==> src/rtl/trng_word_packer.sv <==
// trng_word_packer: feeds 64-bit words from a ring-oscillator TRNG into a FIFO.
// Accepted raw bits pass through a repetition-count health test, are packed
// MSB-first into a 64-bit word, and each finished word is written into the
// FIFO through its wr_en/full handshake.
// Optional build macro TRNG_VN_DEBIAS_EN inserts a von Neumann corrector
// between the health test and the packer.
module trng_word_packer #(
    parameter int RCT_LIMIT = 32
) (
    input  logic        clk,
    input  logic        rst,
    input  logic        enable,
    input  logic        raw_bit,
    input  logic        raw_valid,
    input  logic        fifo_full,
    output logic        fifo_wr_en,
    output logic [63:0] fifo_din,
    output logic [15:0] drop_count,
    output logic        health_fail
);

    typedef enum logic [0:0] {
        COLLECT = 1'b0,
        PUSH    = 1'b1
    } state_t;

    localparam logic [7:0] RCT_LIM = 8'(RCT_LIMIT);

    state_t      state_r, state_s;
    logic [63:0] shift_r, shift_s;
    logic [6:0]  cnt_r, cnt_s;
    logic [7:0]  run_len_r, run_len_s;
    logic        prev_bit_r, prev_bit_s;
    logic [63:0] din_r, din_s;
    logic [15:0] drop_r, drop_s;
    logic        hf_r, hf_s;
    logic        accept_s;
    logic        pack_valid_s;
    logic        pack_bit_s;
`ifdef TRNG_VN_DEBIAS_EN
    logic        pair_valid_r, pair_valid_s;
    logic        pair_bit_r, pair_bit_s;
`endif

    // Register update with synchronous reset; any pending word is discarded.
    always_ff @(posedge clk) begin
        if (rst) begin
            state_r    <= COLLECT;
            shift_r    <= 64'd0;
            cnt_r      <= 7'd0;
            run_len_r  <= 8'd0;
            prev_bit_r <= 1'b0;
            din_r      <= 64'd0;
            drop_r     <= 16'd0;
            hf_r       <= 1'b0;
`ifdef TRNG_VN_DEBIAS_EN
            pair_valid_r <= 1'b0;
            pair_bit_r   <= 1'b0;
`endif
        end else begin
            state_r    <= state_s;
            shift_r    <= shift_s;
            cnt_r      <= cnt_s;
            run_len_r  <= run_len_s;
            prev_bit_r <= prev_bit_s;
            din_r      <= din_s;
            drop_r     <= drop_s;
            hf_r       <= hf_s;
`ifdef TRNG_VN_DEBIAS_EN
            pair_valid_r <= pair_valid_s;
            pair_bit_r   <= pair_bit_s;
`endif
        end
    end

    // Next-state: health test, optional debias, packing, push handshake, drops.
    always_comb begin
        state_s      = state_r;
        shift_s      = shift_r;
        cnt_s        = cnt_r;
        run_len_s    = run_len_r;
        prev_bit_s   = prev_bit_r;
        din_s        = din_r;
        drop_s       = drop_r;
        hf_s         = hf_r;
        pack_valid_s = 1'b0;
        pack_bit_s   = 1'b0;
`ifdef TRNG_VN_DEBIAS_EN
        pair_valid_s = pair_valid_r;
        pair_bit_s   = pair_bit_r;
`endif

        fifo_wr_en = (state_r == PUSH) && !fifo_full;
        accept_s   = raw_valid && enable && (state_r == COLLECT);

        // Repetition-count test on raw bits; run_len==0 means no previous bit.
        if (accept_s) begin
            prev_bit_s = raw_bit;
            if ((run_len_r == 8'd0) || (raw_bit != prev_bit_r)) begin
                run_len_s = 8'd1;
            end else if (run_len_r < RCT_LIM) begin
                run_len_s = run_len_r + 8'd1;
            end else begin
                run_len_s = run_len_r;
            end
            if (run_len_s == RCT_LIM) begin
                hf_s = 1'b1;
            end else begin
                hf_s = hf_r;
            end
        end else begin
            prev_bit_s = prev_bit_r;
        end

`ifdef TRNG_VN_DEBIAS_EN
        // Von Neumann corrector: 10 -> 1, 01 -> 0, i.e. emit the first bit of
        // an unequal pair; a disable in COLLECT breaks the pairing.
        if (accept_s) begin
            if (!pair_valid_r) begin
                pair_valid_s = 1'b1;
                pair_bit_s   = raw_bit;
            end else begin
                pair_valid_s = 1'b0;
                pack_valid_s = (pair_bit_r != raw_bit);
                pack_bit_s   = pair_bit_r;
            end
        end else if (!enable && (state_r == COLLECT)) begin
            pair_valid_s = 1'b0;
        end else begin
            pair_valid_s = pair_valid_r;
        end
`else
        pack_valid_s = accept_s;
        pack_bit_s   = raw_bit;
`endif

        case (state_r)
            COLLECT: begin
                if (pack_valid_s) begin
                    shift_s = {shift_r[62:0], pack_bit_s};
                    if (cnt_r == 7'd63) begin
                        cnt_s   = 7'd0;
                        din_s   = shift_s;
                        state_s = PUSH;
                    end else begin
                        cnt_s = cnt_r + 7'd1;
                    end
                end else begin
                    shift_s = shift_r;
                end
            end
            PUSH: begin
                // Bits arriving while a word waits are lost; count them.
                if (raw_valid && enable && (drop_r != 16'hFFFF)) begin
                    drop_s = drop_r + 16'd1;
                end else begin
                    drop_s = drop_r;
                end
                if (fifo_wr_en) begin
                    state_s = COLLECT;
                end else begin
                    state_s = PUSH;
                end
            end
            default: begin
                state_s = COLLECT;
            end
        endcase
    end

    assign fifo_din    = din_r;
    assign drop_count  = drop_r;
    assign health_fail = hf_r;

endmodule

==> config.mk <==
export PLATFORM = ihp-sg13g2
export DESIGN_NAME = trng_word_packer
export DESIGN_NICKNAME = d
export VERILOG_FILES = /design/src/rtl/trng_word_packer.sv
export SDC_FILE = /design/constraint.sdc
export NUM_CORES = 1
export LEC_CHECK = 0
export BUFFER_PORTS_ARGS = -buffer_cell sg13g2_buf_1
export CORE_ASPECT_RATIO = 1.4
export CORE_UTILIZATION = 45
export CTS_CLUSTER_SIZE = 5
export DETAILED_ROUTE_END_ITERATION = 12
export GPL_TIMING_DRIVEN = 0
export PLACE_DENSITY = 0.74
export REMOVE_ABC_BUFFERS = 1
export SYNTH_ARGS = -nofsm -noshare
export SYNTH_HDL_FRONTEND = slang
export SYNTH_SLANG_ARGS = --single-unit
==> constraint.sdc <==
create_clock -name clk -period 1.4 [get_ports clk]
set_input_delay 0.07 -clock clk [delete_from_list [all_inputs] [get_ports clk]]
set_output_delay 0.07 -clock clk [all_outputs]
set_load 0.05 [all_outputs]
==> out/results.md, run 1 <==
• finished, violations left — result of the run
• max-fanout violations — violations in the final reports
• 0.0149 mm² — placed cell areas
• 6,117 — via count of the first global-routing pass
• 0.0131 mm² — post-synthesis cell area
• 1350 ps — Final min period
• 0.432 — clock share of power
• sg13g2_dfrbpq_1, sg13g2_nand2_1, sg13g2_a21oi_1, sg13g2_buf_1, sg13g2_nor2_1 — main area contributors after synthesis
• flop — critical path endpoint category
• 360 ps — clock insertion delay at the later pin of the skew report
• 31.0% — area added between synthesis and finish
• 0.598 — proportion of netlist area held by the largest area contributor
• 0.499 — global placer's final weighted congestion
• 1 — max-fanout violation count
• 0.742 GHz — maximum clock rate
• 0.548 — relative contribution of sequential cells to total power
• 49 — number of buffers inserted during clock tree synthesis
• 278 — DR iter-0 viols
• 0.109 — layout cell share with drive strength beyond 1
• 14,200 µV — largest voltage drop on the vdd net
• 1.68 mW — reported net switching power
• 0 — Final Setup Violations
• 14,300 µm — wl on Metal2
• sg13g2_dfrbpq_1 — top cell type by total area after synthesis
• 0 — final-report max-slew violation count
• sg13g2_nand2_1 — most common cell after layout, fill and taps aside
• 0 — final count of hold timing violations
• 0 — count of antenna diodes in the layout
• 0.597 — share of the core filled with cells in the final layout
• 0 — Remaining DRCs
• 0.020 — Comb power frac
• flop to flop — type of the worst setup path
• 4 — first-pass detailed-route iteration total
• sg13g2_buf_8 — Clock Tree Root
• 0.963 — share of the cycle needed by the critical path after routing
• 1580 ps — signal arrival time at the worst endpoint
• 0.00482 mm² — area of the multi-input gates
• 11.3 mW — power after layout
• input port to flop — Hold WC Path Type
• 0 — antenna violations before repair
• 0.0172 mm² — final std cell area, no fill
• 5 — Max H-tree Level
• 237 µm — Die Span Y
• 1,524 — FILL cells
• 160 — flip-flop and latch count after synthesis
• 0.0425 mm² — area enclosed by the die boundary
• 9.64 mW — internal power
• 53 — standard-cell row count
• 160 — TritonCTS Sinks
• 0 — Routed Antenna Nets
• 5.31 — Avg Vias per Cell
• 5,868 — via count of the routed design
• 39,300 µm — wire length of the first global-routing pass
• 1,038 — # placed instances
• 372 ps — Worst Tran Pin Value
• Metal4 — highest routing layer actually used
• 17 — largest net degree at the start of global routing
• 0.149 — proportion of total power due to net switching
• 24,600 µm — aggregate routed wire length
• 1,114 — final net count
• 10,100 µm — Metal3 wirelength from detailed routing
• 30 ps — clk slew on worst S/H paths
• 0.456 — Initial Util
• 8 — Max Fanout on Critical Path
• 0 — GR Overflow Total
• 0 — number of tap instances
• 1630 ps — data required time at the worst endpoint
• yes — setup repair after global routing missed its margin
• 1 — synth warn
• 30 — synth unique cells
• 0.852 — Relative slew margins
• 3 — Longest Clk Path Bufs
• 0 — Max-Cap Viols
• 0.598 — sequential fraction of the synthesis area
• 659 mW/mm² — PD cells
• 779 — Mapped Cells
• 1,106 — Final Non-Filler Cells
• 0.0288 mm² — placeable core area
• done — CTS tree
• 17,500 µm — HPWL after DPL
• 88 — Ports
• 0.0784 — combined global-route utilization of all metal layers
• 815 nW — leakage power summed over all cells
• 0.00784 mm² — Storage cell area
• 87 — number of buffers added on ports
• flop — startpoint class of the critical path
• 7.88 ps — largest clock skew in the final design
• sg13g2_nand2_1, sg13g2_tiehi, sg13g2_dfrbpq_1 — leading cell types in the layout, fill and taps excluded
• 212 µm — Detail Route Metal4 WL
• 179 µm — Die X
• 22.2 µm — Wirelength per Cell
• 16.8 µm² — Synth Area per Inst
## layout make-up
type                       count  area share
multi-input combinational    543       0.281
inverter                      12     0.00380
tie                          160      0.0676
timing repair buffer         182       0.103
clock buffer                  49      0.0876
sequential                   160       0.457
## registers in the layout, summed over array words and instances (netlist names)
register / count
cnt_r: 7
fifo_din: 64
shift_r: 63
health_fail: 1
drop_count: 16
state_r: 1
run_len_r: 8
## per-layer routing
metal	global-route usage	vias to the layer above
Metal1	-	3210
Metal2	0.206	2612
Metal3	0.117	46
Metal4	0	0
Metal5	0	-
## worst max-delay path: stages (launching register included)
cell	delay [ps]
sg13g2_dfrbpq_2	200
sg13g2_nand3b_1	150
sg13g2_buf_2	130
sg13g2_buf_8	90
sg13g2_nor4_2	110
sg13g2_buf_2	140
sg13g2_buf_8	90
sg13g2_buf_8	80
sg13g2_buf_8	80
sg13g2_nand2_1	60
sg13g2_a21oi_1	80
## kinds of logic (layout without fill, tap and decap cells)
| kind of cell | Yosys count | in the layout | share of synthesized area |
|---|---|---|---|
| compound gates | 167 | 167 | 0.118 |
| xor+xnor | 8 | 8 | 0.00886 |
| buf+inv | 75 | 243 | 0.0461 |
| flops | 160 | 160 | 0.598 |
| mux | 7 | 7 | 0.00969 |
| other cells | 1 | 160 | 0.000554 |
| simple gates | 361 | 361 | 0.219 |
## Yosys cell counts
cell type	count
sg13g2_a21o_1	5
sg13g2_a21oi_1	150
sg13g2_a221oi_1	2
sg13g2_and2_1	6
sg13g2_and3_1	4
sg13g2_and4_1	2
sg13g2_buf_1	45
sg13g2_buf_2	9
sg13g2_buf_4	9
sg13g2_dfrbpq_1	160
sg13g2_inv_1	12
sg13g2_mux2_1	7
sg13g2_nand2_1	265
sg13g2_nand2b_1	5
sg13g2_nand3_1	8
sg13g2_nand3b_1	2
sg13g2_nand4_1	7
sg13g2_nor2_1	22
sg13g2_nor2b_1	9
sg13g2_nor3_1	14
sg13g2_nor3_2	1
sg13g2_nor4_1	7
sg13g2_nor4_2	1
sg13g2_o21ai_1	10
sg13g2_or2_1	1
sg13g2_or3_1	2
sg13g2_or4_1	5
sg13g2_tiehi	1
sg13g2_xnor2_1	7
sg13g2_xor2_1	1
## through the flow
step | hold WS (ps) | setup TNS (ps) | worst slack, ps
3_5_place_dp | 279 | -38710 | -805
3_3_place_gp | 261 | -644390 | -7320
5_1_grt | 80.3 | -247 | -45.0
2_1_floorplan | 123 | -288440 | -3630
6_report | 52.3 | 0 | 51.5
4_1_cts | 66.2 | 0 | 7.79
## worst paths after layout
check / from / end / slack, ps / cells after the start
min reg2reg: health_fail / health_fail / 290 / 2
min: rst / shift_r[15] / 50 / 3
max reg2reg: state_r / fifo_din[61] / 50 / 10
max: state_r / fifo_din[61] / 50 / 10
## power by group through the flow
stage / Clock, mW / Combinational (mW) / Sequential [mW]
6_report: 4.89 / 0.225 / 6.21
5_1_grt: 5.16 / 0.256 / 6.20
4_1_cts: 4.96 / 0.206 / 6.20
3_5_place_dp: 0 / 0.197 / 6.26
3_3_place_gp: 0 / 0.163 / 6.26
2_1_floorplan: 0 / 0.0874 / 6.26
## repair_timing
action,CTS,global route
endpoints found under the hold margin,3,0
hold buffers,2,0
gates resized for setup,35,71
endpoints found under the setup margin,72,88
gates cloned,0,0
setup buffers,7,14
pin swaps,2,13
Note: power is estimated with default switching activity, not from simulation.
==> run 2: changes to the inputs <==
--- a/config.mk
+++ b/config.mk
@@ -11,7 +11,7 @@
 export CTS_CLUSTER_SIZE = 5
 export DETAILED_ROUTE_END_ITERATION = 12
 export GPL_TIMING_DRIVEN = 0
-export PLACE_DENSITY = 0.74
+export PLACE_DENSITY = 0.66
 export REMOVE_ABC_BUFFERS = 1
 export SYNTH_ARGS = -nofsm -noshare
 export SYNTH_HDL_FRONTEND = slang
==> run 2 against run 1 <==
Compared with the run above:
- the run still ends with max-fanout violations unresolved
- sequential share of layout area is 0.88 points lower
- first-iteration DRC count rose by 4.0%
- worst setup slack lost 10 ps
- clock power hardly changed
- hold slack better by 53 ps
- final area rose by 2.0%
- count of clock-buffer cells in the layout unchanged
- routed wire length grew 0.26%
- combinational power is 4% higher
- die area did not move
- core utilization is 1.2 points higher
==> out/results.md, run 2 (synthesized netlist as in run 1, its figures left out) <==
• finished, violations left — result of the run
• max-fanout violations — violations in the final reports
• 795 nW — leakage power summed over all cells, -2.4%
• yes — setup repair after global routing missed its margin
• 1,132 — final net count, +1.6%
• 38,500 µm — wire length of the first global-routing pass, -2.0%
• 1630 ps — data required time at the worst endpoint, about the same
• sg13g2_dfrbpq_2 — cell type of the slowest stage on the worst timing path
• Metal2 — most used routing layer in global routing
• 33.6% — area added between synthesis and finish
• 14,400 µm — wl on Metal2, +0.15%
• 24,700 µm — aggregate routed wire length, +0.26%
• 190 ps — critical path's largest stage delay, about the same
• 8 — Max Fanout on Critical Path, unchanged
• 1,041 — # placed instances, +0.29%
• flop — critical path endpoint category
• 21.9 µm — Wirelength per Cell, -1.3%
• -563 ps — post-place setup slack, +242 ps
• 0.021 — Comb power frac, about the same
• 0.433 — clock share of power, about the same
• 1 — max-fanout violation count, unchanged
• 30 ps — clk slew on worst S/H paths, about the same
• 0.508 — global placer's final weighted congestion, +1.9%
• 0.0288 mm² — placeable core area, unchanged
• 0 — count of antenna diodes in the layout, unchanged
• 88 — Ports, unchanged
• 0.00784 mm² — Storage cell area, unchanged
• 289 — DR iter-0 viols, +4.0%
• 11.4 mW — power after layout, +0.32%
• flop — startpoint class of the critical path
• 17 — largest net degree at the start of global routing, unchanged
• 0.736 GHz — maximum clock rate, -0.75%
• sg13g2_nand2_1, sg13g2_tiehi, sg13g2_dfrbpq_1 — leading cell types in the layout, fill and taps excluded
• 0 — Remaining DRCs, unchanged
• 1360 ps — Final min period, +10.2 ps
• 5 — Max H-tree Level, unchanged
• 41.3 ps — final setup margin, -10.2 ps
• 5.92 ps — largest clock skew in the final design, -1.96 ps
• 0.114 — Metal3 Use GR, -0.00283
• 9.64 mW — internal power, about the same
• 1,124 — Final Non-Filler Cells, +1.6%
• 0 — GR Overflow Total, unchanged
• sg13g2_buf_8 — Clock Tree Root
• 5,986 — via count of the routed design, +2.0%
• 179 µm — Die X, unchanged
• 0 — Max-Cap Viols, unchanged
• 87 — number of buffers added on ports, unchanged
• sg13g2_nand2_1 — most common cell after layout, fill and taps aside
• 0.970 — share of the cycle needed by the critical path after routing, +0.00727
• 10,000 µm — Metal3 wirelength from detailed routing, -0.32%
• 6,091 — via count of the first global-routing pass, -0.43%
• 49 — number of buffers inserted during clock tree synthesis, unchanged
• 0 — number of tap instances, unchanged
• 5 — first-pass detailed-route iteration total, +1
• 333 ps — Worst Tran Pin Value, -39.2 ps
• 1590 ps — signal arrival time at the worst endpoint, about the same
• done — CTS tree
• 0.150 — layout cell share with drive strength beyond 1, +0.0410
• 0.867 — Relative slew margins, +0.0156
• 0 — antenna violations before repair, unchanged
• 160 — TritonCTS Sinks, unchanged
• 0.00499 mm² — area of the multi-input gates, +3.6%
• 5.33 — Avg Vias per Cell, +0.38%
• 0 — final-report max-slew violation count, unchanged
• 0 — final count of hold timing violations, unchanged
• 0 — Routed Antenna Nets, unchanged
• input port to flop — Hold WC Path Type
• 1,535 — FILL cells, +0.72%
• 0 — Metal4 Usage GRT, unchanged
• 17,500 µm — HPWL after DPL, -0.13%
• 282 µm — Detail Route Metal4 WL, +33%
• 370 ps — clock insertion delay at the later pin of the skew report, about the same
• flop to flop — type of the worst setup path
• 0.203 — global routing Metal2 resource utilization, -0.00230
• 64 — max FFs per register, unchanged
• 0.151 — proportion of total power due to net switching, +0.00208
• 12,800 µV — largest voltage drop on the vdd net, -10%
• 0.0771 — combined global-route utilization of all metal layers, -0.00130
• 0 ps — Setup Total Neg Slack, unchanged
• 0.0425 mm² — area enclosed by the die boundary, unchanged
• 3 — Longest Clk Path Bufs, unchanged
• 0.546 — relative contribution of sequential cells to total power, -0.002
• sg13g2_buf_2 — most used cell, CP
• 237 µm — Die Span Y, unchanged
• nand3b_1 -> buf_2 -> buf_8 -> buf_16 -> nor4_2 -> buf_2 -> buf_2 -> buf_8 -> nand2_1 -> a21oi_1 — worst path cell trace
• 649 mW/mm² — PD cells, -1.6%
• 1.71 mW — reported net switching power, +1.7%
• 0.456 — Initial Util, unchanged
• 0 — Final Setup Violations, unchanged
• 53 — standard-cell row count, unchanged
## run 2: per-stage QoR
step           hold WS [ps]  area (µm²)   util
2_1_floorplan           123       13700      -
3_5_place_dp            273       14900  0.519
3_3_place_gp            264       14400  0.499
6_report                105       17500  0.609
5_1_grt                 115       17500  0.609
4_1_cts                75.2       16700  0.580
## run 2: power groups by stage
stage          combinational [mW]  clock (mW)  sequential (mW)
2_1_floorplan              0.0874           0             6.26
3_3_place_gp                0.164           0             6.26
3_5_place_dp                0.197           0             6.26
4_1_cts                     0.208        4.97             6.21
5_1_grt                     0.268        5.19             6.20
6_report                    0.234        4.92             6.21
## run 2: critical path, delay by kind of cell (launching register included)
family                 cells  cell delay [ps]
DFF                        1              190
AOI/OAI and AO/OA          1               90
buffers and inverters      6              630
and+or+nand+nor            3              310
## run 2: worst paths after layout
path / from / cells after the start / endpoint / slack (ps)
setup / recovery: state_r / 10 / fifo_din[11] / 40
hold / removal: raw_valid / 5 / drop_count[6] / 110
setup reg to reg: state_r / 10 / fifo_din[11] / 40
hold reg to reg: fifo_din[56] / 2 / fifo_din[56] / 290
## run 2: cell type report
class | instances | area share
inverters | 12 | 0.00373
multi-input cells | 543 | 0.285
tie cells | 160 | 0.0663
flip-flops and latches | 160 | 0.448
clock buffers | 49 | 0.0859
repair buffers | 200 | 0.111
## run 2: what timing repair did
item,CTS,global route
pin swaps,2,47
hold buffers,2,0
cloned,0,0
setup endpoints to repair,78,83
endpoints found under the hold margin,3,0
resized for setup,46,105
setup buffers,6,29
## run 2: routing by layer
| layer | part of all wire | up-vias |
|---|---|---|
| Metal2 | 0.58 | 2670 |
| Metal1 | - | 3247 |
| Metal4 | 0.011 | 2 |
| Metal5 | 0.00012 | - |
| Metal3 | 0.41 | 67 |
